===== config.mk =====
export PLATFORM = ihp-sg13g2
export DESIGN_NAME = i2s_rx_lite_flat
export DESIGN_NICKNAME = d
export VERILOG_FILES = /design/src/rtl/i2s_rx_lite_pkg.sv /design/src/rtl/i2s_rx_lite_if.sv /design/src/rtl/i2s_rx_lite_pin_sync.sv /design/src/rtl/i2s_rx_lite.sv /design/src/flat_wrapper.sv
export SDC_FILE = /design/constraint.sdc
export NUM_CORES = 1
export LEC_CHECK = 0
export BUFFER_PORTS_ARGS = -buffer_cell sg13g2_buf_4
export CAP_MARGIN = 25
export CORE_MARGIN = 20
export CORE_UTILIZATION = 45
export DETAILED_ROUTE_END_ITERATION = 10
export PLACE_DENSITY = 0.65
export SYNTH_ARGS = -nofsm -noshare
export SYNTH_HDL_FRONTEND = slang
export SYNTH_SLANG_ARGS = --single-unit

===== constraint.sdc =====
create_clock -name clk -period 3.1 [get_ports clk]
set_input_delay 0.62 -clock clk [delete_from_list [all_inputs] [get_ports clk]]
set_output_delay 0.62 -clock clk [all_outputs]
set_load 0.01 [all_outputs]

===== src/rtl/i2s_rx_lite_pkg.sv =====
// Shared types and constants for the I2S slave receiver.
// The framing helper is the same one-bit-delay rule that the AMP3 transmitter follows.
package i2s_rx_lite_pkg;

    typedef enum logic [1:0] {
        IDLE  = 2'd0,
        SEEK  = 2'd1,
        SHIFT = 2'd2
    } state_t;

    localparam logic LEFT  = 1'b0;
    localparam logic RIGHT = 1'b1;

    localparam int unsigned PIN_BCLK  = 0;
    localparam int unsigned PIN_LRCLK = 1;
    localparam int unsigned PIN_SDATA = 2;
    localparam int unsigned PIN_W     = 3;

    // The BCLK rise on which LRCLK has changed carries the old channel's LSB;
    // the rise after it carries the new channel's MSB.
    function automatic logic lsb_slot_edge(input logic lr, input logic lr_prev);
        return lr != lr_prev;
    endfunction

endpackage


===== src/rtl/i2s_rx_lite_if.sv =====
// I2S pin and sample bus between an external I2S source and the receiver.
interface i2s_rx_lite_if #(
    parameter int unsigned DATA_WIDTH = 12
);
    logic                  BCLK;
    logic                  LRCLK;
    logic                  SDATA;
    logic [DATA_WIDTH-1:0] dataL;
    logic [DATA_WIDTH-1:0] dataR;
    logic                  validL;
    logic                  validR;
    logic                  RightNLeft;
    logic                  aligned;

    modport master (
        output BCLK, LRCLK, SDATA,
        input  dataL, dataR, validL, validR, RightNLeft, aligned
    );

    modport slave (
        input  BCLK, LRCLK, SDATA,
        output dataL, dataR, validL, validR, RightNLeft, aligned
    );
endinterface


===== src/rtl/i2s_rx_lite_pin_sync.sv =====
// Multi-bit pin synchroniser. Lane 0 is the strobe lane and is reported only as a
// rise pulse; lanes 1 and up are delivered as synchronised levels.
module i2s_rx_lite_pin_sync #(
    parameter int unsigned W      = 3,
    parameter int unsigned STAGES = 2
) (
    input  logic         clk,
    input  logic         rst,
    input  logic [W-1:0] d,
    output logic [W-1:1] q,
    output logic         rise_c
);

    logic [W-1:0] stage_q [STAGES];
    logic [W-1:0] stage_d [STAGES];
    logic         prev_q;
    logic         prev_d;

    always_comb begin
        stage_d[0] = d;
        for (int unsigned i = 1; i < STAGES; i++) begin
            stage_d[i] = stage_q[i-1];
        end
        prev_d = stage_q[STAGES-1][0];
    end

    always_ff @(posedge clk) begin
        if (rst) begin
            for (int unsigned i = 0; i < STAGES; i++) begin
                stage_q[i] <= '0;
            end
            prev_q <= 1'b0;
        end else begin
            stage_q <= stage_d;
            prev_q  <= prev_d;
        end
    end

    assign q      = stage_q[STAGES-1][W-1:1];
    assign rise_c = stage_q[STAGES-1][0] & ~prev_q;

endmodule


===== src/rtl/i2s_rx_lite.sv =====
// I2S slave receiver: oversamples BCLK/LRCLK/SDATA in the clk domain and
// deserialises one left and one right sample per frame, MSB first, left aligned.
module i2s_rx_lite
    import i2s_rx_lite_pkg::*;
#(
    parameter int unsigned DATA_WIDTH  = 12,
    parameter int unsigned SYNC_STAGES = 2
) (
    input  logic clk,
    input  logic rst,
    input  logic enable,
    i2s_rx_lite_if.slave bus
);

    localparam int unsigned CW = $clog2(DATA_WIDTH + 1);

    logic [PIN_W-1:0]      pins_raw;
    logic [PIN_W-1:1]      pins_sync;
    logic                  bclk_rise_c;
    logic                  lr_sync;
    logic                  sdata_sync;

    state_t                state_q, state_d;
    logic                  lr_prev_q, lr_prev_d;
    logic [DATA_WIDTH-1:0] shreg_q, shreg_d;
    logic [CW-1:0]         bitcnt_q, bitcnt_d;
    logic [DATA_WIDTH-1:0] data_l_q, data_l_d;
    logic [DATA_WIDTH-1:0] data_r_q, data_r_d;
    logic                  valid_l_q, valid_l_d;
    logic                  valid_r_q, valid_r_d;
    logic                  aligned_q, aligned_d;
    logic                  rnl_q, rnl_d;

    logic [DATA_WIDTH-1:0] sh_next;
    logic [CW-1:0]         cnt_next;
    logic [DATA_WIDTH-1:0] word;
    logic                  boundary;

    always_comb begin
        pins_raw            = '0;
        pins_raw[PIN_BCLK]  = bus.BCLK;
        pins_raw[PIN_LRCLK] = bus.LRCLK;
        pins_raw[PIN_SDATA] = bus.SDATA;
    end

    i2s_rx_lite_pin_sync #(
        .W      (PIN_W),
        .STAGES (SYNC_STAGES)
    ) u_pin_sync (
        .clk    (clk),
        .rst    (rst),
        .d      (pins_raw),
        .q      (pins_sync),
        .rise_c (bclk_rise_c)
    );

    assign lr_sync    = pins_sync[PIN_LRCLK];
    assign sdata_sync = pins_sync[PIN_SDATA];

    // Next-state, capture and commit logic; everything advances on BCLK rises only.
    always_comb begin
        state_d   = state_q;
        lr_prev_d = lr_prev_q;
        shreg_d   = shreg_q;
        bitcnt_d  = bitcnt_q;
        data_l_d  = data_l_q;
        data_r_d  = data_r_q;
        valid_l_d = 1'b0;
        valid_r_d = 1'b0;
        aligned_d = aligned_q;
        sh_next   = shreg_q;
        cnt_next  = bitcnt_q;
        boundary  = bclk_rise_c && lsb_slot_edge(lr_sync, lr_prev_q);

        if (bclk_rise_c) begin
            lr_prev_d = lr_sync;
        end

        // Bits beyond DATA_WIDTH in a long slot are dropped; the counter saturates.
        if (bitcnt_q < CW'(DATA_WIDTH)) begin
            sh_next  = (shreg_q << 1) | DATA_WIDTH'(sdata_sync);
            cnt_next = bitcnt_q + CW'(1);
        end
        word = sh_next << (CW'(DATA_WIDTH) - cnt_next);

        unique case (state_q)
            IDLE: begin
                aligned_d = 1'b0;
                if (enable) begin
                    state_d = SEEK;
                end
            end
            SEEK: begin
                if (!enable) begin
                    state_d   = IDLE;
                    aligned_d = 1'b0;
                end else if (boundary) begin
                    shreg_d   = '0;
                    bitcnt_d  = '0;
                    aligned_d = 1'b1;
                    state_d   = SHIFT;
                end
            end
            SHIFT: begin
                if (!enable) begin
                    state_d   = IDLE;
                    aligned_d = 1'b0;
                    shreg_d   = '0;
                    bitcnt_d  = '0;
                end else if (bclk_rise_c) begin
                    shreg_d  = sh_next;
                    bitcnt_d = cnt_next;
                    if (boundary) begin
                        if (lr_prev_q == RIGHT) begin
                            data_r_d  = word;
                            valid_r_d = 1'b1;
                        end else begin
                            data_l_d  = word;
                            valid_l_d = 1'b1;
                        end
                        shreg_d  = '0;
                        bitcnt_d = '0;
                    end
                end
            end
            default: begin
                state_d   = IDLE;
                aligned_d = 1'b0;
            end
        endcase

        rnl_d = (state_d == IDLE) ? LEFT : lr_sync;
    end

    always_ff @(posedge clk) begin
        if (rst) begin
            state_q   <= IDLE;
            lr_prev_q <= 1'b0;
            shreg_q   <= '0;
            bitcnt_q  <= '0;
            data_l_q  <= '0;
            data_r_q  <= '0;
            valid_l_q <= 1'b0;
            valid_r_q <= 1'b0;
            aligned_q <= 1'b0;
            rnl_q     <= 1'b0;
        end else begin
            state_q   <= state_d;
            lr_prev_q <= lr_prev_d;
            shreg_q   <= shreg_d;
            bitcnt_q  <= bitcnt_d;
            data_l_q  <= data_l_d;
            data_r_q  <= data_r_d;
            valid_l_q <= valid_l_d;
            valid_r_q <= valid_r_d;
            aligned_q <= aligned_d;
            rnl_q     <= rnl_d;
        end
    end

    assign bus.dataL      = data_l_q;
    assign bus.dataR      = data_r_q;
    assign bus.validL     = valid_l_q;
    assign bus.validR     = valid_r_q;
    assign bus.aligned    = aligned_q;
    assign bus.RightNLeft = rnl_q;

endmodule


===== src/flat_wrapper.sv =====
// flat-port wrapper written by rule: the top's interface ports become plain ports
module i2s_rx_lite_flat import i2s_rx_lite_pkg::*;
#(
    parameter int unsigned DATA_WIDTH  = 12,
    parameter int unsigned SYNC_STAGES = 2
)
  (clk, rst, enable, bus_BCLK, bus_LRCLK, bus_SDATA, bus_dataL, bus_dataR, bus_validL, bus_validR, bus_RightNLeft, bus_aligned);
  i2s_rx_lite_if #(.DATA_WIDTH(DATA_WIDTH)) bus_i ();
  input  logic clk;
  input  logic rst;
  input  logic enable;
  input wire logic [$bits(bus_i.BCLK)-1:0] bus_BCLK;
  input wire logic [$bits(bus_i.LRCLK)-1:0] bus_LRCLK;
  input wire logic [$bits(bus_i.SDATA)-1:0] bus_SDATA;
  output wire logic [$bits(bus_i.dataL)-1:0] bus_dataL;
  output wire logic [$bits(bus_i.dataR)-1:0] bus_dataR;
  output wire logic [$bits(bus_i.validL)-1:0] bus_validL;
  output wire logic [$bits(bus_i.validR)-1:0] bus_validR;
  output wire logic [$bits(bus_i.RightNLeft)-1:0] bus_RightNLeft;
  output wire logic [$bits(bus_i.aligned)-1:0] bus_aligned;
  assign bus_i.BCLK = bus_BCLK;
  assign bus_i.LRCLK = bus_LRCLK;
  assign bus_i.SDATA = bus_SDATA;
  assign bus_dataL = bus_i.dataL;
  assign bus_dataR = bus_i.dataR;
  assign bus_validL = bus_i.validL;
  assign bus_validR = bus_i.validR;
  assign bus_RightNLeft = bus_i.RightNLeft;
  assign bus_aligned = bus_i.aligned;
  i2s_rx_lite #(.DATA_WIDTH(DATA_WIDTH), .SYNC_STAGES(SYNC_STAGES)) u_core (.clk(clk), .rst(rst), .enable(enable), .bus(bus_i));
endmodule

[Word level (Yosys, flattened, before mapping)]
Index checks and enable logic that the tools add are counted.
Operators by class
  multiplexer cells: 25
  magnitude comparators: 1
  $add $sub $neg: 2
  reduce and logical (&&, ||, !) cells: 10
  equal/unequal tests: 8
  bitwise gates (word level): 8
  shifts and indexed selects: 1
Operators by type and width (number)
  2-to-1 mux 12 bit: 6
  2-to-1 mux 4 bit: 6
  one-hot mux 12 bit (2 select lines): 1
  bitwise OR 12 x 1 -> 12 bit: 1
  left shift 12 x 4 -> 12 bit: 1
  AND reduction 5 bit: 2
  2-to-1 mux 2 bit: 4
  one-hot mux 4 bit (2 select lines): 1
  inequality test 3 x 2 -> 1 bit (second input constant): 2
  NOT 1 bit: 6
  one-hot mux 2 bit (3 select lines): 1
  2-to-1 mux 1 bit: 5
  OR reduction 5 bit: 1
  adder 4 x 1 -> 4 bit (second input constant): 1
  zero test 2 bit: 2
  < comparator 4 bit (second input constant): 1
  inequality test 2 bit (second input constant): 2
  AND reduction 4 bit: 1
  subtractor 4 bit (first input constant): 1
  == test 2 x 1 -> 1 bit (second input constant): 1
  == test 2 bit (second input constant): 1
  inequality test 2 x 1 -> 1 bit (second input constant): 1
  one-hot mux 1 bit (2 select lines): 1
  AND reduction 2 bit: 1
  other kinds (5): 5
Storage, ports and cells
  word-level logic and storage cells: 68
  input bits: 6
  bits in registers: 54

[Depth between registers and ports, before layout]
Gate-level depths: netlist of run 1.
  depth after elaboration: 8
  depth in mapped cells: 9
  mapped depth without buffers: 6

[By module]
A second synthesis of run 1 with hierarchy kept.
Unflattened totals
  cells, all modules: 320
  area, all modules: 5482.9 um2
By module, submodules not included
  i2s_rx_lite: cells each 304, seq. area each 2302.5 um2, area each 5052.9 um2, instances 1
  i2s_rx_lite_pin_sync: cells each 16, seq. area each 342.9 um2, area each 430.0 um2, instances 1

[Worst setup path before layout of run 1]
Ideal clock, no wire load.
  path kind: input-to-reg
  start: input enable
  end: register u_core.bitcnt_q[0]
  data arrival time: 1332 ps
  stages on the path: 6
  data required time: 2982 ps
  setup slack: 1650 ps
  path through: buf_8 nand2_1 or2_2 nor4_2 buf_8 mux2_2
Between the ends
  longest elaborated chain between the ends: 2
  elaborated cells on any way between the ends: 5
  classes of those cells: 2 x eq/ne; 2 x mux; 1 x reduce/logical
RTL lines
  start, declared: RTL line flat_wrapper.sv:11  | input logic enable;
  inequality test 3 x 2 -> 1 bit (no source line), or another cell as far along
  AND reduction 4 bit (no source line) / one-hot mux 4 bit (2 select lines) (equally long branches)
  end signal, assigned: RTL line i2s_rx_lite.sv:151  | bitcnt_q <= bitcnt_d;
  end, declared: RTL line i2s_rx_lite.sv:26  | logic [CW-1:0] bitcnt_q, bitcnt_d;
Several ways; a longest one is shown, not always the timed one.
A chain may end at the register's enable or synchronous reset.

[Worst setup path in the final report of run 1]
  start: register u_core.bitcnt_q[2]
  end: register u_core.data_l_q[6], in the netlist u_core.bus.dataL[6]
Between the ends
  longest elaborated chain between the ends: 4
  elaborated cells on any way between the ends: 6
  classes of those cells: 2 x add/sub; 1 x order compare; 1 x shift; 2 x mux
RTL lines
  adder 4 x 1 -> 4 bit / < comparator 4 bit (equally long branches): RTL line i2s_rx_lite.sv:82, i2s_rx_lite.sv:80
  2-to-1 mux 4 bit: RTL line i2s_rx_lite.sv:80  | if (bitcnt_q < CW'(DATA_WIDTH)) begin
  subtractor 4 bit: RTL line i2s_rx_lite.sv:84  | word = sh_next << (CW'(DATA_WIDTH) - cnt_next);
  left shift 12 x 4 -> 12 bit (*): RTL line i2s_rx_lite.sv:84
  end signal, assigned: RTL line i2s_rx_lite.sv:152  | data_l_q <= data_l_d;
  end, declared: RTL line i2s_rx_lite.sv:27  | logic [DATA_WIDTH-1:0] data_l_q, data_l_d;
Mark *: on every way between the ends. The rest lies on a longest branch, timed or not.

==> impl_metrics.toml, run 1 <==
[run]
cap_violations = 0

[layout]
fin_nets = 469
utilization = 0.536
fin_cells = 463
syn_to_final_growth_pct = 15.6
diodes = 0
layout-drive-gt1-share = 0.112
n_fill_cell = 707
finalInstanceArea_um2 = 6570
mostFrequentLayoutCells = "dfrbpq_1, tiehi, buf_4"

[critical_path]
crit_type = "flip-flop to flip-flop"
slowest_delay_ps = 270
cp.depth = 9
startpoint_type = "flip-flop"
required_ps = 3220
endpoint_kind = "flip-flop"
reg2regPathDepth = 9
slowest_stage = "dfrbpq_1"
cpMostUsedCell = "buf_1"
path_cells = "buf_1, buf_1, buf_1, nand3b_1, a21oi_1, or3_1, a21oi_1, nor3_1, nor2_1"
critical_path.max_fanout = 8
path_buf_inv = 3
path_delay_family = "buffers and inverters"
crit_arrival_ps = 1760

[synthesis]
synth_area_um2 = 5680
yosys_warnings = 1
yosysTopAreaCell = "dfrbpq_1"
synth_area_per_cell_um2 = 15.6
ys_types = 33
syn_inst = 365
synth-seq-cells = 54
yosys.area.top_type_share = 0.466
yosysSeqAreaShare = 0.466
yosys-top-cells-area = "dfrbpq_1, a21oi_1, o21ai_1, nand3_1, a22oi_1"

[floorplanning]
io_pins = 34
core_area_um2 = 12300
start_util = 0.463
fp-row-count = 29
dieArea_um2 = 23200
die_width_um = 152
die_h_um = 152
taps = 0

[route]
metal3_length_um = 4740
postRouteAntennaNets = 0
route.metal4.wl_um = 384
drc = 0
wl_metal2_um = 5220
drt_wl_total_um = 10300
drt_pass1_iterations = 4
drt-initial-drc-count = 165
routed_via_density = 5.94
vias = 2748
routedWlPerCell_um = 22.3

[sta]
finalSetupViolCount = 0
fanout_violations = 0
worst_pin_slew_ps = 353
period_share = 0.531
timing.setup.tns_ps = 0
slew_headroom = 0.859
fin_skew_ps = 13.6
drv_slew = 0
max_freq_mhz = 608
fin_ws_ps = 1450
hold_viol = 0
finalCriticalPeriod_ps = 1650
rsz0062_at_grt = "no"

[cts]
clk_latency_ps = 240
cts_resized = 0
cts.sinks = 54
cts_setup_buffers = 0
cts_buffer_depth = 2
clock-root-buffer = "buf_4"
cts-buffers-inserted = 9
path_clk_slew_ps = 50
cts_tree = "done"
holdBufCountCts = 0
htree_levels = 3

[placed_design]
pre_cts_ws_ps = 1430
numPortBuffers = 33
dp.cells = 452
gp_congestion = 0.523
detailedPlacementHpwl_um = 8090
place_area_um2 = 6430

[power_and_ir_drop]
power_density_nw_per_um2 = 189
p_leak_nw = 379
peakVddDrop_mv = 2.98

[hold_path]
min_path_cells = 1
hp-class = "flip-flop to flip-flop"

[grt]
grt_usage = 0.0627
gr-total-overflow = 0
grt_max_degree = 9
grt_first_pass_wirelength_um = 17000
grt_pass1_vias = 2764
antenna_found_initial = 0

[status]
outcome = "finished, final reports clean"
==> power breakdown <==
part | switching, W | internal (W)
logic | 0.0000189 | 0.00000937
registers | 0.00000234 | 0.000942
clock network | 0.000156 | 0.000109
total | 0.000177 | 0.00106
==> final timing paths <==
path	from	endpoint	slack, ps
worst min register to register	u_core.u_pin_sync.stage_d[1]	u_core.u_pin_sync.q[1]	260
worst max register to register	u_core.bitcnt_q[2]	u_core.bus.dataL[6]	1450
worst min-delay path	u_core.u_pin_sync.stage_d[1]	u_core.u_pin_sync.q[1]	260
worst max-delay path	u_core.bitcnt_q[2]	u_core.bus.dataL[6]	1450
==> registers in the layout, indices dropped and copies added, names as in the netlist <==
signal	flops
u_core.state_q	2
u_core.u_pin_sync.prev_d	1
u_core.u_pin_sync.stage_d	3
u_core.bitcnt_q	4
u_core.bus.dataL	12
u_core.bus.aligned	1
u_core.bus.dataR	12
u_core.bus.validR	1
u_core.lr_prev_q	1
u_core.bus.RightNLeft	1
u_core.bus.validL	1
u_core.u_pin_sync.prev_q	1
u_core.u_pin_sync.q	2
u_core.shreg_q	12
==> worst reg2reg max path, stage delays in order, from the launching register on <==
cell	delay, ps
dfrbpq_1	270
buf_1	170
buf_1	190
buf_1	180
nand3b_1	110
a21oi_1	130
or3_1	120
a21oi_1	80
nor3_1	200
nor2_1	80
==> per-stage QoR <==
stage | hold WS [ps] | power (W)
after floorplan | 246 | 0.000981
after global placement | 249 | 0.000986
after detailed placement | 250 | 0.000986
after CTS | 264 | 0.00125
after global routing | 277 | 0.00128
final | 262 | 0.00124
==> layer usage <==
metal	vias up	track usage	share of wire
Metal1	1459	-	-
Metal2	1232	0.158	0.50
Metal3	57	0.0995	0.46
Metal4	0	0	0.037
Metal5	-	0	0
==> cells by family (layout without fill, tap and decap cells) <==
logic type             Yosys count  in the layout  synth area share
XOR/XNOR                         3              3           0.00767
multiplexers                     4              4            0.0131
buffers and inverters           47             92            0.0757
flip-flops                      54             54             0.466
AO/OA/AOI/OAI                  105            105             0.187
other                            1             54           0.00128
AND/OR/NAND/NOR                151            151             0.250
==> Yosys cell counts, drive strengths merged <==
cell     n
a21o    17
a21oi   36
a221oi   2
a22oi   20
and2     8
and3     3
and4     2
buf     28
dfrbpq  54
inv     19
mux2     4
nand2   25
nand2b  13
nand3   29
nand3b  12
nand4    6
nor2    19
nor2b   17
nor3    11
nor4     3
o21ai   30
or2      2
or3      1
tiehi    1
xnor2    1
xor2     2
==> final cells by class <==
cell class	count	area, um^2	area share
Clock buffer	9	131	0.0199
Inverter	19	103	0.0157
Multi-Input combinational cell	263	2600	0.395
Sequential cell	54	2650	0.403
Tie cell	54	392	0.0597
Clock inverter	2	10.9	0.00166
Timing Repair Buffer	62	689	0.105
No activity file was read; power rests on OpenSTA's default activity.
==> run 2, diff against run 1 <==
--- a/config.mk
+++ b/config.mk
@@ -5,12 +5,13 @@
 export SDC_FILE = /design/constraint.sdc
 export NUM_CORES = 1
 export LEC_CHECK = 0
+export ABC_AREA = 1
 export BUFFER_PORTS_ARGS = -buffer_cell sg13g2_buf_4
 export CAP_MARGIN = 25
 export CORE_MARGIN = 20
 export CORE_UTILIZATION = 45
 export DETAILED_ROUTE_END_ITERATION = 10
-export PLACE_DENSITY = 0.65
+export PLACE_DENSITY = 0.68
 export SYNTH_ARGS = -nofsm -noshare
 export SYNTH_HDL_FRONTEND = slang
 export SYNTH_SLANG_ARGS = --single-unit
==> constraint.sdc (replaced) <==
create_clock -name clk -period 1.5 [get_ports clk]
set_input_delay 0.3 -clock clk [delete_from_list [all_inputs] [get_ports clk]]
set_output_delay 0.3 -clock clk [all_outputs]
set_load 0.01 [all_outputs]
==> run 2 against run 1 <==
Non-clock buffer count grew 16. Sequential share of layout area shrank 0.067 points. Design area rose by 0.30%. Setup slack got worse by 1400 ps. Die area shrank 4.5%. Worst hold slack worse by 55 ps. Flip-flop and latch count unchanged. Final cell count grew 6.9%. Utilization grew 3.8 points. Critical endpoint is now u_core.bus.dataR[4].
==> impl_metrics.toml, run 2 <==
[synthesis]
synth_common_cells = "nand2_1, dfrbpq_1, a21oi_1, nor2_1, o21ai_1"
synth_area_per_cell_um2 = 14.3
synth_simple_gate_area_share = 0.276
yosys-top-cells-area = "dfrbpq_1, nand2_1, a21oi_1, o21ai_1, nor2_1"
yosys_warnings = 1
yosysSeqAreaShare = 0.496
yosys.area.top_type_share = 0.496
yosysTopAreaCell = "dfrbpq_1"
yosysMostFrequentCell = "nand2_1"
ys_types = 27
synthXorXnorAreaFrac = 0.00817
syn_inst = 373
synth_ff_type = "dfrbpq_1"
synth_comb_area_leader = "simple AND/OR/NAND/NOR gates"
synthMuxAreaShare = 0
synth_area_um2 = 5330
synth_compound_area_frac = 0.152
synth-seq-cells = 54

[critical_path]
endpoint_kind = "flip-flop"
timing.rr.end = "u_core.bus.dataR[4]"
critical_path.max_fanout = 8
crit_type = "flip-flop to flip-flop"
cpMostUsedCell = "nand2_1"
required_ps = 1610
path_cells = "nand2_2, xnor2_1, buf_2, buf_4, nand2_1, nand2_1, nand2_1, a21oi_1, o21ai_1, a21oi_1"
path_buf_inv = 2
startpoint_type = "flip-flop"
r2r_slack_ps = 40
crit_arrival_ps = 1560
rr_startpoint = "u_core.bitcnt_q[3]"
slowest_stage = "dfrbpq_2"
reg2regPathDepth = 10
path_delay_family = "compound AO/OA/AOI/OAI gates"
slowest_delay_ps = 210

[power_and_ir_drop]
p_switching_w = 0.000365
p_leak_nw = 329
power_density_nw_per_um2 = 390
comb_power_share = 0.030
sequentialPowerShare = 0.762
p_int_w = 0.00221
swShare = 0.142
clockPowerShare = 0.208
peakVddDrop_mv = 4.42

[hold_path]
hp-class = "input port to flip-flop"
min_path_cells = 2
holdCritStartpoint = "bus_SDATA"
hold_end = "u_core.u_pin_sync.stage_d[2]"

[layout]
fin_cells = 495
utilization = 0.574
multiInputGateArea_um2 = 2360
seq_area_um2 = 2650
n_fill_cell = 681
diodes = 0
syn_to_final_growth_pct = 23.6
mostFrequentLayoutCell = "nand2_1"
layout-drive-gt1-share = 0.160
mostFrequentLayoutCells = "nand2_1, tiehi, dfrbpq_1"
fin_nets = 501

[route]
routed_via_density = 5.45
vias = 2698
routedWlPerCell_um = 19.4
drt_wl_total_um = 9600
drt_pass1_iterations = 4
postRouteAntennaNets = 0
drt-initial-drc-count = 103
drc = 0

[floorplanning]
start_util = 0.464
taps = 0
core_area_um2 = 11500
io_pins = 34
die_h_um = 149
die_width_um = 149
dieArea_um2 = 22200
fp-row-count = 28

[run]
cap_violations = 0

[sta]
hold_viol = 0
slew_headroom = 0.837
fanout_violations = 0
finalSetupViolCount = 0
rsz0062_at_grt = "yes"
drv_slew = 0
worst_pin_slew_ps = 408
period_share = 0.973
max_freq_mhz = 686
fin_skew_ps = 7.80
finalCriticalPeriod_ps = 1460

[grt]
antenna_found_initial = 0
gr-total-overflow = 0
grt_usage = 0.0614
grt_max_degree = 9
grt_first_pass_wirelength_um = 15500
grt_pass1_vias = 2720

[placed_design]
dp.cells = 476
gp_congestion = 0.479
detailedPlacementHpwl_um = 7570
numPortBuffers = 33

[cts]
cts_tree = "done"
cts.sinks = 54
htree_levels = 3
cts-buffers-inserted = 9
clock-root-buffer = "buf_4"
holdBufCountCts = 0
path_clk_slew_ps = 50
cts_buffer_depth = 2
clk_latency_ps = 240

[status]
outcome = "finished, final reports clean"
==> run 2: changes by cell type after synthesis, sizes merged, moves of 13 or more <==
| cell | change |
|---|---|
| nor2 | +25 |
| nand2 | +44 |
| a22oi | -18 |
| nand3 | -13 |
| a21o | -16 |
| nor3 | +15 |
==> run 2: metal layers <==
metal	wire length, um	global-route usage
Metal2	4930	0.145
Metal3	4450	0.105
Metal4	209	0
Metal5	0	0
==> run 2: area by class of cell <==
type / count / area share
clock buffer: 9 / 0.0198
tie: 54 / 0.0595
timing repair buffer: 78 / 0.134
clock inverter: 2 / 0.00165
sequential: 54 / 0.402
inverter: 29 / 0.0242
multi-input combinational: 269 / 0.359
==> run 2: logic make-up after synthesis <==
group                  count (synthesis)
AND/OR/NAND/NOR                      179
flip-flops                            54
other                                  1
XOR/XNOR                               3
AO/OA/AOI/OAI                         87
buffers and inverters                 49
==> run 2: how the worst max path moves through the flow <==
| stage | start | to | cells after the start |
|---|---|---|---|
| after floorplan | u_core.bitcnt_q[0] | u_core.bus.dataL[8] | 8 |
| after global placement | u_core.bitcnt_q[3] | u_core.bus.dataL[11] | 11 |
| after detailed placement | u_core.bitcnt_q[3] | u_core.bus.dataL[11] | 11 |
| after CTS | u_core.bitcnt_q[3] | u_core.bus.dataR[4] | 10 |
| after global routing | u_core.bitcnt_q[3] | u_core.bus.dataL[9] | 11 |
| final | u_core.bitcnt_q[3] | u_core.bus.dataR[4] | 10 |
==> run 2: worst register-to-register path, delay by kind of cell (launching register included) <==
| kind | cells | stage delay [ps] |
|---|---|---|
| buffers and inverters | 2 | 270 |
| xor gates and xnor gates | 1 | 190 |
| AOI/OAI and AO/OA | 3 | 350 |
| and+or+nand+nor | 4 | 310 |
| DFF | 1 | 210 |
==> run 2: metrics by stage <==
step | cell area (um^2) | TNS (ps) | setup slack (ps) | power (W) | hold WS, ps
2_1_floorplan | 5720 | 0 | 274 | 0.00204 | 246
3_3_place_gp | 6300 | 0 | 16.3 | 0.00206 | 248
3_5_place_dp | 6300 | 0 | 8.06 | 0.00206 | 250
4_1_cts | 6450 | 0 | 13.4 | 0.00259 | 191
5_1_grt | 6590 | -115 | -32.8 | 0.00265 | 180
6_report | 6590 | 0 | 41.2 | 0.00257 | 207
==> run 2: power groups by stage <==
stage	Combinational, W	Clock [W]	Sequential, W
6_report	0.0000781	0.000535	0.00196
2_1_floorplan	0.0000522	0	0.00199
4_1_cts	0.0000742	0.000557	0.00196
3_5_place_dp	0.0000739	0	0.00199
3_3_place_gp	0.0000730	0	0.00199
5_1_grt	0.0000887	0.000606	0.00196
==> run 2: repair_timing <==
item	in CTS	in global routing
resized for setup	1	17
endpoints found under the setup margin	1	21
pin swaps	0	7
hold endpoints to repair	0	0
setup buffers	0	8
